### config.mk
export PLATFORM = ihp-sg13g2
export DESIGN_NAME = cmul_triv_pipe
export DESIGN_NICKNAME = d
export VERILOG_FILES = /design/src/rtl/cmul_triv_pipe.sv
export SDC_FILE = /design/constraint.sdc
export NUM_CORES = 1
export LEC_CHECK = 0
export BUFFER_PORTS_ARGS = -buffer_cell sg13g2_buf_2
export CORE_ASPECT_RATIO = 1.1
export CORE_MARGIN = 35
export CORE_UTILIZATION = 56
export DETAILED_ROUTE_END_ITERATION = 10
export GPL_TIMING_DRIVEN = 0
export HOLD_SLACK_MARGIN = 0.1
export PLACE_DENSITY = 0.82
export SYNTH_ARGS = -nofsm -noshare
export SYNTH_HDL_FRONTEND = slang
export SYNTH_SLANG_ARGS = --single-unit
### constraint.sdc
create_clock -name clk -period 1.6 [get_ports clk]
set_clock_uncertainty 0.1 [all_clocks]
set_input_delay 0.32 -clock clk [delete_from_list [all_inputs] [get_ports clk]]
set_output_delay 0.32 -clock clk [all_outputs]
set_load 0.05 [all_outputs]
### src/rtl/cmul_triv_pipe.sv
// Multiplies packed complex float samples by {1, -j, -1, +j} via swap/sign flip, into a 2-entry output FIFO.
// Define CMUL_TRIV_AUTOSEQ_EN to build the index-driven rotation sequencer (rot_auto selects it).
module cmul_triv_pipe #(
  parameter int FW    = 32,
  parameter int LANES = 3
) (
  input  logic                  clk,
  input  logic                  rst_n,
  input  logic                  s_valid,
  output logic                  s_ready,
  input  logic [LANES*FW-1:0]   s_re,
  input  logic [LANES*FW-1:0]   s_im,
  input  logic [2*LANES-1:0]    s_rot,
  input  logic                  s_last,
  input  logic                  rot_auto,
  output logic                  m_valid,
  input  logic                  m_ready,
  output logic [LANES*FW-1:0]   m_re,
  output logic [LANES*FW-1:0]   m_im,
  output logic                  m_last
);

  localparam int W = LANES * FW;

  logic          push;
  logic          pop;
  logic [W-1:0]  rot_re;
  logic [W-1:0]  rot_im;

  logic [W-1:0]  buf_re   [2];
  logic [W-1:0]  buf_im   [2];
  logic          buf_last [2];
  logic          wr_ptr;
  logic          rd_ptr;
  logic [1:0]    count;

  // Ready comes only from the registered fill level, so downstream stalls never reach s_ready in the same cycle.
  assign s_ready = ~count[1];
  assign m_valid = (count != 2'd0);
  assign push    = s_valid & s_ready;
  assign pop     = m_valid & m_ready;

`ifdef CMUL_TRIV_AUTOSEQ_EN
  logic [1:0] phase;

  always_ff @(posedge clk or negedge rst_n) begin
    if (!rst_n) begin
      phase <= 2'd0;
    end else if (push) begin
      // NOTE: sequential state uses non-blocking assignments so every register samples pre-edge values.
      phase <= s_last ? 2'd0 : phase + 2'd1;
    end
  end
`else
  logic rot_auto_unused;
  assign rot_auto_unused = rot_auto;
`endif

  for (genvar l = 0; l < LANES; l++) begin : g_lane
    logic [FW-1:0] a;
    logic [FW-1:0] b;
    logic [FW-1:0] neg_a;
    logic [FW-1:0] neg_b;
    logic [1:0]    code;
    logic [FW-1:0] out_re;
    logic [FW-1:0] out_im;

    assign a     = s_re[l*FW +: FW];
    assign b     = s_im[l*FW +: FW];
    assign neg_a = {~a[FW-1], a[FW-2:0]};
    assign neg_b = {~b[FW-1], b[FW-2:0]};

`ifdef CMUL_TRIV_AUTOSEQ_EN
    localparam logic [1:0] LANE_MOD = 2'(l);
    logic [1:0] auto_code;
    // Two-bit product wraps naturally, giving (l * phase) mod 4.
    assign auto_code = phase * LANE_MOD;
    assign code      = rot_auto ? auto_code : s_rot[2*l +: 2];
`else
    assign code = s_rot[2*l +: 2];
`endif

    always_comb begin
      // NOTE: default both outputs first so no path through the case can infer a latch.
      out_re = a;
      out_im = b;
      case (code)
        2'd1:    begin out_re = b;     out_im = neg_a; end
        2'd2:    begin out_re = neg_a; out_im = neg_b; end
        2'd3:    begin out_re = neg_b; out_im = a;     end
        default: begin out_re = a;     out_im = b;     end
      endcase
    end

    assign rot_re[l*FW +: FW] = out_re;
    assign rot_im[l*FW +: FW] = out_im;
  end

  always_ff @(posedge clk or negedge rst_n) begin
    if (!rst_n) begin
      // NOTE: the two buffer entries are reset because outputs must read zero after reset.
      for (int i = 0; i < 2; i++) begin
        buf_re[i]   <= '0;
        buf_im[i]   <= '0;
        buf_last[i] <= 1'b0;
      end
      wr_ptr <= 1'b0;
      rd_ptr <= 1'b0;
      count  <= 2'd0;
    end else begin
      if (push) begin
        buf_re[wr_ptr]   <= rot_re;
        buf_im[wr_ptr]   <= rot_im;
        buf_last[wr_ptr] <= s_last;
        wr_ptr           <= ~wr_ptr;
      end
      if (pop) begin
        rd_ptr <= ~rd_ptr;
      end
      case ({push, pop})
        2'b10:   count <= count + 2'd1;
        2'b01:   count <= count - 2'd1;
        default: count <= count;
      endcase
    end
  end

  assign m_re   = buf_re[rd_ptr];
  assign m_im   = buf_im[rd_ptr];
  assign m_last = buf_last[rd_ptr];

endmodule

==> results.ini, run 1 <==
[status]
outcome=complete, but fails checks
violations=negative setup slack

[floorplan]
pin_count=399
initial_utilization_pct=57.1
rows=68
dieHeight_um=332
core_um2=61200
die_width_um=308
taps=0
die-area_um2=102000

[routing]
drc=0
vias=13000
wire_per_inst_um=45.2
final_antenna_net_count=0
dr.first_iter.drc_count=601
drtPass1Iterations=5
routed_wl_um=88500
viasPerCell=6.66

[timing]
timing.final.ws_setup_ns=-0.0509
fmaxAchievable_mhz=606
drv_fanout=0
drv_slew=0
rsz0062_at_grt=true
fin_setup_tns_ns=-2.44
finalCritPeriodShare_pct=103
tightest_slew_ns=0.304
hold_viol=0
fin_crit_ns=1.65
setup_viol=118
slew_headroom_pct=87.9

[cts]
cts_sinks=390
cts_inserted_buffers=58
cts_tree=built
cts-root-buf=buf_8
clk_path_buf_depth=3
ctsHtreeMaxLevel=3
clk_latency_ns=0.34
path_clk_slew_ns=0.03

[pwr]
peakVddDrop_mv=60.6
power.share.clock_pct=15.2
seqPwrFrac_pct=39.4
combPwrFrac_pct=45.5
powerDensity_nw_per_um2=1210
p_sw_share_pct=30.9
switchingPower_w=0.0170
p_leak_nw=1490
internal_power_w=0.0380

[layout]
syn_to_final_growth_pct=29.5
regArea_um2=19100
final_common_cell=mux2_1
utilization_pct=74.0
drive_above_1_share_pct=31.4
layout.nets=2154
multi_input_area_um2=14500
fill_cells=2255
num_antenna_cells=0
mostFrequentLayoutCells=mux2_1 (743), dfrbpq_1 (389), buf_2 (284)

[global_route]
antenna_found_initial=0
grt_usage_pct=10.8
grt-ovfl-total=0
grt_pass1_wl_um=123000
grt_max_degree=9
grt_pass1_vias=14200

[flow_run]
maxCapViolCount=0

[worst_setup_path]
start_kind=flip-flop
cpMostUsedCell=buf_8
setup.worst_path.class=reg2out
crit_fanout=8
critPathMaxStageDelay_ns=0.18
crit_slowest_cell=dfrbpq_2
rr_worst_depth=11
required_ns=1.18
cp.arrival_ns=1.23
cp-end-kind=output pin
path_cells=buf_8 > buf_8 > buf_2 > buf_8 > mux2_1 > buf_4

[synth]
synthCells=1328
synthDistinctLibCells=23
synth_seq_area_share_pct=54.6
ys_ff_latch=390
syn_nets=1532
syn_avg_cell_area_um2=26.3
synth_warnings=1
synthesis.area_um2=35000

[min_path]
min_path_type=in2reg
hold_depth=3

[place]
dp_hpwl_um=70600
numPortBuffers=390
gp_congestion=0.585

[timing repair]
action / CTS / global route
setup endpoints to repair: 379 / 378
gates resized for setup: 342 / 72
hold buffers: 2 / 0
setup buffers: 3 / 12
endpoints found under the hold margin: 3 / 0
pin swaps: 1 / 1
[cells by family after synthesis]
kind of cell	count (synthesis)	synth area share [%]
muxes	756	39.2
DFF	390	54.6
buffers and inverters	102	3.93
and+or+nand+nor	60	1.58
AOI/OAI and AO/OA	15	0.400
xor gates and xnor gates	5	0.208
[path summary, 6_finish.rpt]
check	start	to	slack, ns
worst max-delay path	rd_ptr$_DFFE_PN0P_	m_re[43]	-0.05
worst min register to register	buf_re[63]$_DFFE_PN0P_	buf_re[63]$_DFFE_PN0P_	0.19
worst max register to register	count[1]$_DFFE_PN0P_	buf_im[109]$_DFFE_PN0P_	0.05
min in group asynchronous	rst_n	buf_re[89]$_DFFE_PN0P_	0.67
worst min-delay path	s_im[56]	buf_re[152]$_DFFE_PN0P_	0.18
max in group asynchronous	rst_n	buf_re[181]$_DFFE_PN0P_	0.10
[synth_stat cells]
library cell  count  area [um^2]
nand3b_1          2         25.4
nand2_1          10         72.6
dfrbpq_1        390        19100
xnor2_1           5         72.6
buf_1            19          138
nor2_2            1         10.9
a21o_1            1         12.7
inv_1             2         10.9
buf_2            50          454
buf_16            4          181
buf_8            22          519
nor3_1            6         54.4
mux2_1          756        13700
nor4_1           12          131
or2_1             4         36.3
a21oi_1           3         27.2
and2_1            3         27.2
nor2b_1          11         99.8
nand2b_1          7         63.5
buf_4             5         72.6
nand3_1           1         9.07
o21ai_1          11         99.8
nor2_1            3         21.8
[flip-flops by register name, indices dropped and copies added (netlist names)]
signal / count
buf_im: 192
buf_re: 192
buf_last: 2
count: 2
rd_ptr: 1
wr_ptr: 1
[per-layer routing]
metal | global-route usage (%) | vias to the layer above | wire (um) | share of wire, %
Metal1 | - | 6393 | - | -
Metal2 | 25.8 | 6435 | 46300 | 52
Metal3 | 17.6 | 201 | 39700 | 45
Metal4 | 0.643 | 3 | 2460 | 2.8
Metal5 | 0 | - | 36 | 0.041
[worst max-delay path, delay by kind of cell, from the launching register on]
family	cells	cell delay [ns]
buf+inv	5	0.54
mux	1	0.17
flops	1	0.18
[layout make-up]
type | instances | share of cell area (%)
inverters | 2 | 0.0241
multi-input cells | 836 | 32.0
repair buffers | 562 | 15.8
flip-flops and latches | 390 | 42.2
clock inverters | 1 | 0.0160
plain buffers | 100 | 3.86
clock buffers | 65 | 6.08
[power groups by stage]
stage               Combinational (W)  Sequential, W  Clock [W]
finish                         0.0250         0.0216    0.00834
global placement               0.0200         0.0217          0
detailed placement             0.0206         0.0217          0
floorplan                      0.0147         0.0211          0
CTS                            0.0242         0.0216    0.00835
global route                   0.0261         0.0220    0.00868
[stage by stage]
stage / hold slack [ns] / setup slack (ns) / instances / area, um^2 / power, W
3_5_place_dp: 0.184 / -0.749 / 1873 / 39600 / 0.0423
3_3_place_gp: 0.172 / -3.73 / 1718 / 38500 / 0.0417
5_1_grt: 0.145 / -0.142 / 1956 / 45300 / 0.0567
6_report: 0.184 / -0.0509 / 1956 / 45300 / 0.0550
4_1_cts: 0.145 / -0.102 / 1944 / 44700 / 0.0542
2_1_floorplan: 0.163 / 0.351 / 1328 / 35000 / 0.0357
Note: power is estimated with default switching activity, not from simulation.
==> run 2: changes to the inputs <==
--- a/config.mk
+++ b/config.mk
@@ -13,6 +13,7 @@
 export GPL_TIMING_DRIVEN = 0
 export HOLD_SLACK_MARGIN = 0.1
 export PLACE_DENSITY = 0.82
+export SETUP_SLACK_MARGIN = 0.02
 export SYNTH_ARGS = -nofsm -noshare
 export SYNTH_HDL_FRONTEND = slang
 export SYNTH_SLANG_ARGS = --single-unit
==> run 2 against run 1 <==
The flow still finishes with violations (negative setup slack). Combinational power is 2% higher. Utilization is 0.40 points higher. Sequential share of layout area is 0.23 points lower. Critical path type unchanged. Largest cell class unchanged. Largest power group unchanged. Highest routed layer unchanged.
==> results.ini, run 2 (synthesized netlist as in run 1, its figures left out) <==
[global_route]
grt_max_degree=9
grt_usage_pct=10.8
grt_pass1_wl_um=123000
grt_pass1_vias=14200
antenna_found_initial=0
grt-ovfl-total=0

[floorplan]
core_um2=61200
dieHeight_um=332
initial_utilization_pct=57.1
pin_count=399
rows=68
die_width_um=308
taps=0
die-area_um2=102000

[layout]
final_common_cell=mux2_1
fin_area_um2=45500
reg_top3=buf_im: 192 flops, buf_re: 192 flops
syn_to_final_growth_pct=30.2
drive_above_1_share_pct=31.9
fill_cells=2226
layout.nets=2156
num_antenna_cells=0
mostFrequentLayoutCells=mux2_1 (741), dfrbpq_1 (389), buf_2 (277)

[worst_setup_path]
start_kind=flip-flop
critPathMaxStageDelay_ns=0.18
cp_top_family=buffers and inverters
path_cells=buf_8 > buf_8 > buf_2 > buf_8 > mux2_1 > buf_4
crit_fanout=8
cp-end-kind=output pin
cp.buffers_inverters=5
cpMostUsedCell=buf_8
cp.arrival_ns=1.23
setup.worst_path.class=reg2out
required_ns=1.18
crit_slowest_cell=dfrbpq_2

[timing]
fin_crit_ns=1.65
hold_viol=0
setup_viol=116
drv_fanout=0
slew_headroom_pct=87.4
drv_slew=0
timing.final.ws_setup_ns=-0.0479
fmaxAchievable_mhz=607
tightest_slew_ns=0.315
rsz0062_at_grt=true
finalCritPeriodShare_pct=103

[routing]
vias=13000
viasPerCell=6.65
metal4_length_um=2050
final_antenna_net_count=0
drtPass1Iterations=5
drc=0
routed_wl_um=88700
wire_per_inst_um=45.3
dr.first_iter.drc_count=555
dr_wl_metal3_um=39600
wl_metal2_um=47000

[place]
dp_hpwl_um=70600
post-place-ws_ns=-0.749
numPortBuffers=390
gp_congestion=0.585
dpl-instance-area_um2=39600

[cts]
clk_latency_ns=0.34
path_clk_slew_ns=0.03
cts-root-buf=buf_8
cts_sinks=390
clk_path_buf_depth=3
cts_inserted_buffers=58
ctsHtreeMaxLevel=3
cts_tree=built

[status]
outcome=complete, but fails checks
violations=negative setup slack

[pwr]
peakVddDrop_mv=65.1
p_leak_nw=1480
total_power_w=0.0554
powerDensity_nw_per_um2=1220

[min_path]
min_path_type=in2reg

[flow_run]
maxCapViolCount=0

[run 2: cell type report]
class,count,area (um^2),area share [%]
inverter,2,10.9,0.0239
buffer,100,1810,3.99
clock inverter,1,7.26,0.0159
multi-input combinational,836,14500,31.9
timing repair buffer,564,7310,16.1
clock buffer,65,2750,6.05
sequential,390,19100,42.0
[run 2: path summary, 6_finish.rpt]
check / end / startpoint / slack (ns) / cells past startpoint
max in group asynchronous: buf_re[156]$_DFFE_PN0P_ / rst_n / 0.14 / 6
min in group asynchronous: buf_im[26]$_DFFE_PN0P_ / rst_n / 0.66 / 4
hold / removal: buf_re[152]$_DFFE_PN0P_ / s_im[56] / 0.19 / 3
setup / recovery: m_re[43] / rd_ptr$_DFFE_PN0P_ / -0.05 / 6
hold reg to reg: buf_re[63]$_DFFE_PN0P_ / buf_re[63]$_DFFE_PN0P_ / 0.19 / 2
setup reg to reg: buf_im[109]$_DFFE_PN0P_ / count[1]$_DFFE_PN0P_ / 0.05 / 11
[run 2: power breakdown]
part,switching (W),internal (W)
Combinational,0.0125,0.0129
Sequential,0.00169,0.0200
Clock,0.00287,0.00546
[run 2: worst min-delay path, stage by stage]
cell    delay, ns
buf_2        0.06
mux2_1       0.10
mux2_1       0.09
[run 2: timing repair]
action | CTS | global route
pin swaps | 1 | 1
hold buffers | 2 | 0
setup buffers | 3 | 14
setup endpoints to repair | 401 | 385
hold endpoints to repair | 3 | 0
gates resized for setup | 354 | 95
[run 2: layer usage]
metal | track usage [%] | share of wire [%]
Metal2 | 26.2 | 53
Metal3 | 17.6 | 45
Metal4 | 0.334 | 2.3
Metal5 | 0 | 0.062
[run 2: per-stage QoR]
stage,utilization [%],cells,setup TNS (ns),hold WS (ns)
after floorplan,-,1328,0,0.163
after global placement,62.9,1718,-1364.48,0.172
after detailed placement,64.8,1873,-106.51,0.184
after CTS,73.1,1944,-10.69,0.145
after global routing,74.4,1958,-16.81,0.135
final,74.4,1958,-2.31,0.186
==> run 3: changes to the inputs <==
--- a/config.mk
+++ b/config.mk
@@ -12,7 +12,7 @@
 export DETAILED_ROUTE_END_ITERATION = 10
 export GPL_TIMING_DRIVEN = 0
 export HOLD_SLACK_MARGIN = 0.1
-export PLACE_DENSITY = 0.82
+export PLACE_DENSITY_LB_ADDON = 0.12
 export SETUP_SLACK_MARGIN = 0.02
 export SYNTH_ARGS = -nofsm -noshare
 export SYNTH_HDL_FRONTEND = slang
==> run 3 against run 2 <==
Wire length fell by 0.35%. Setup slack got worse by 0.016 ns. Critical endpoint is now m_im[84]. Utilization rose by 1.4 points. Critical path depth rose by 1. Clock power barely moved. Largest power group unchanged. Sequential power barely moved. The run still ends with negative setup slack unresolved. Sequential share of layout area fell by 0.79 points.
==> results.ini, run 3 (synthesized netlist as in run 1, its figures left out) <==
[worst_setup_path]
start_kind=flip-flop
cp-end-kind=output pin
cp.arrival_ns=1.24
critPathMaxStageDelay_ns=0.18
setup.worst_path.class=reg2out
crit_start=rd_ptr$_DFFE_PN0P_
required_ns=1.18
crit_path_end=m_im[84]
rr_worst_depth=10
cpMostUsedCell=buf_8
reg2reg_setup_slack_ns=0.08
r2r-start=count[1]$_DFFE_PN0P_
cp_top_family=buffers and inverters
crit_slowest_cell=dfrbpq_1
cp.depth=7
path_cells=buf_8 > buf_1 > buf_8 > buf_8 > buf_16 > mux2_1 > buf_8
crit_fanout=8
cp.buffers_inverters=6
r2r_end=buf_im[121]$_DFFE_PN0P_

[timing]
rsz0062_at_grt=true
finalCritPeriodShare_pct=104
drv_slew=0
drv_fanout=0
hold_viol=0
tightest_slew_ns=0.352
slew_headroom_pct=85.9
fmaxAchievable_mhz=601
timing.final.ws_setup_ns=-0.0639
holdWs_ns=0.186
fin_crit_ns=1.66
setup_viol=82

[place]
gp_congestion=0.583
dpl-instance-area_um2=39600
numPortBuffers=390
dp_hpwl_um=69800
dpl.cell_count=1873

[layout]
instances_no_fill=1970
drive_above_1_share_pct=31.8
layout.nets=2168
fill_cells=2187
num_antenna_cells=0
mostFrequentLayoutCells=mux2_1 (740), dfrbpq_1 (390), buf_2 (253)
reg_top3=buf_im: 192 flops, buf_re: 192 flops
syn_to_final_growth_pct=32.6
final_common_cell=mux2_1
fin_area_um2=46400

[floorplan]
pin_count=399
die-area_um2=102000
initial_utilization_pct=57.1
dieHeight_um=332
die_width_um=308
taps=0
rows=68
core_um2=61200

[routing]
drtPass1Iterations=4
drc=0
vias=12900
viasPerCell=6.56
routed_wl_um=88400
wl_metal2_um=46700
wire_per_inst_um=44.9
metal4_length_um=1430
routed.top_layer=Metal4
dr.first_iter.drc_count=567
final_antenna_net_count=0
dr_wl_metal3_um=40300

[status]
violations=negative setup slack
outcome=complete, but fails checks

[cts]
cts_inserted_buffers=58
ctsHtreeMaxLevel=3
clk_latency_ns=0.33
cts_tree=built
clk_path_buf_depth=3
cts-root-buf=buf_8
cts_sinks=390
path_clk_slew_ns=0.03

[pwr]
powerDensity_nw_per_um2=1220
p_leak_nw=1460
peakVddDrop_mv=14.0

[global_route]
grt_pass1_wl_um=121000
grt_usage_pct=10.7
grt_pass1_vias=14200
grt-ovfl-total=0
grt_max_degree=9
antenna_found_initial=0

[min_path]
hold_depth=2
min_path_type=reg2reg

[flow_run]
maxCapViolCount=0

run 3: cell type report:
class                      count  area, um^2  area share, %
inverter                       2        10.9         0.0235
multi-input combinational    836       14500           31.3
timing repair buffer         576        7980           17.2
buffer                       100        2010           4.33
clock buffer                  65        2750           5.94
clock inverter                 1        7.26         0.0157
sequential                   390       19100           41.2
run 3: where the power goes:
| part | switching [W] | internal, W |
|---|---|---|
| Combinational | 0.0126 | 0.0139 |
| Clock | 0.00285 | 0.00546 |
| Sequential | 0.00165 | 0.0200 |
run 3: worst register-to-register path, delay by kind of cell (launching register included):
family                 cells  stage delay [ns]
flip-flops                 1             0.18
buffers and inverters      7             0.73
AND/OR/NAND/NOR            2             0.18
multiplexers               1             0.21
run 3: metal layers:
metal | track usage (%) | up-vias
Metal3 | 18.0 | 191
Metal1 | - | 6429
Metal4 | 0.0651 | 0
Metal5 | 0 | -
Metal2 | 25.3 | 6302
run 3: stage by stage:
stage / setup slack (ns) / utilization (%) / power [W] / TNS, ns
2_1_floorplan: 0.351 / - / 0.0357 / 0
3_3_place_gp: -3.67 / 62.9 / 0.0417 / -1363.87
3_5_place_dp: -0.746 / 64.8 / 0.0422 / -101.39
4_1_cts: -0.0952 / 72.8 / 0.0539 / -9.80
5_1_grt: -0.156 / 75.8 / 0.0583 / -16.79
6_report: -0.0639 / 75.8 / 0.0565 / -2.10
run 3: worst min path at each step:
stage,startpoint,to,slack (ns)
after floorplan,buf_re[31]$_DFFE_PN0P_,buf_re[31]$_DFFE_PN0P_,0.16
after global placement,buf_re[95]$_DFFE_PN0P_,buf_re[95]$_DFFE_PN0P_,0.17
after detailed placement,buf_re[63]$_DFFE_PN0P_,buf_re[63]$_DFFE_PN0P_,0.18
after CTS,s_im[83],buf_re[179]$_DFFE_PN0P_,0.14
after global routing,s_re[56],buf_im[152]$_DFFE_PN0P_,0.15
final,buf_re[63]$_DFFE_PN0P_,buf_re[63]$_DFFE_PN0P_,0.19
run 3: timing repair:
action | 4_1_cts | 5_1_grt
hold buffers | 2 | 0
gates resized for setup | 342 | 168
pin swaps | 1 | 0
endpoints found under the setup margin | 377 | 396
hold endpoints to repair | 3 | 0
setup buffers | 4 | 25
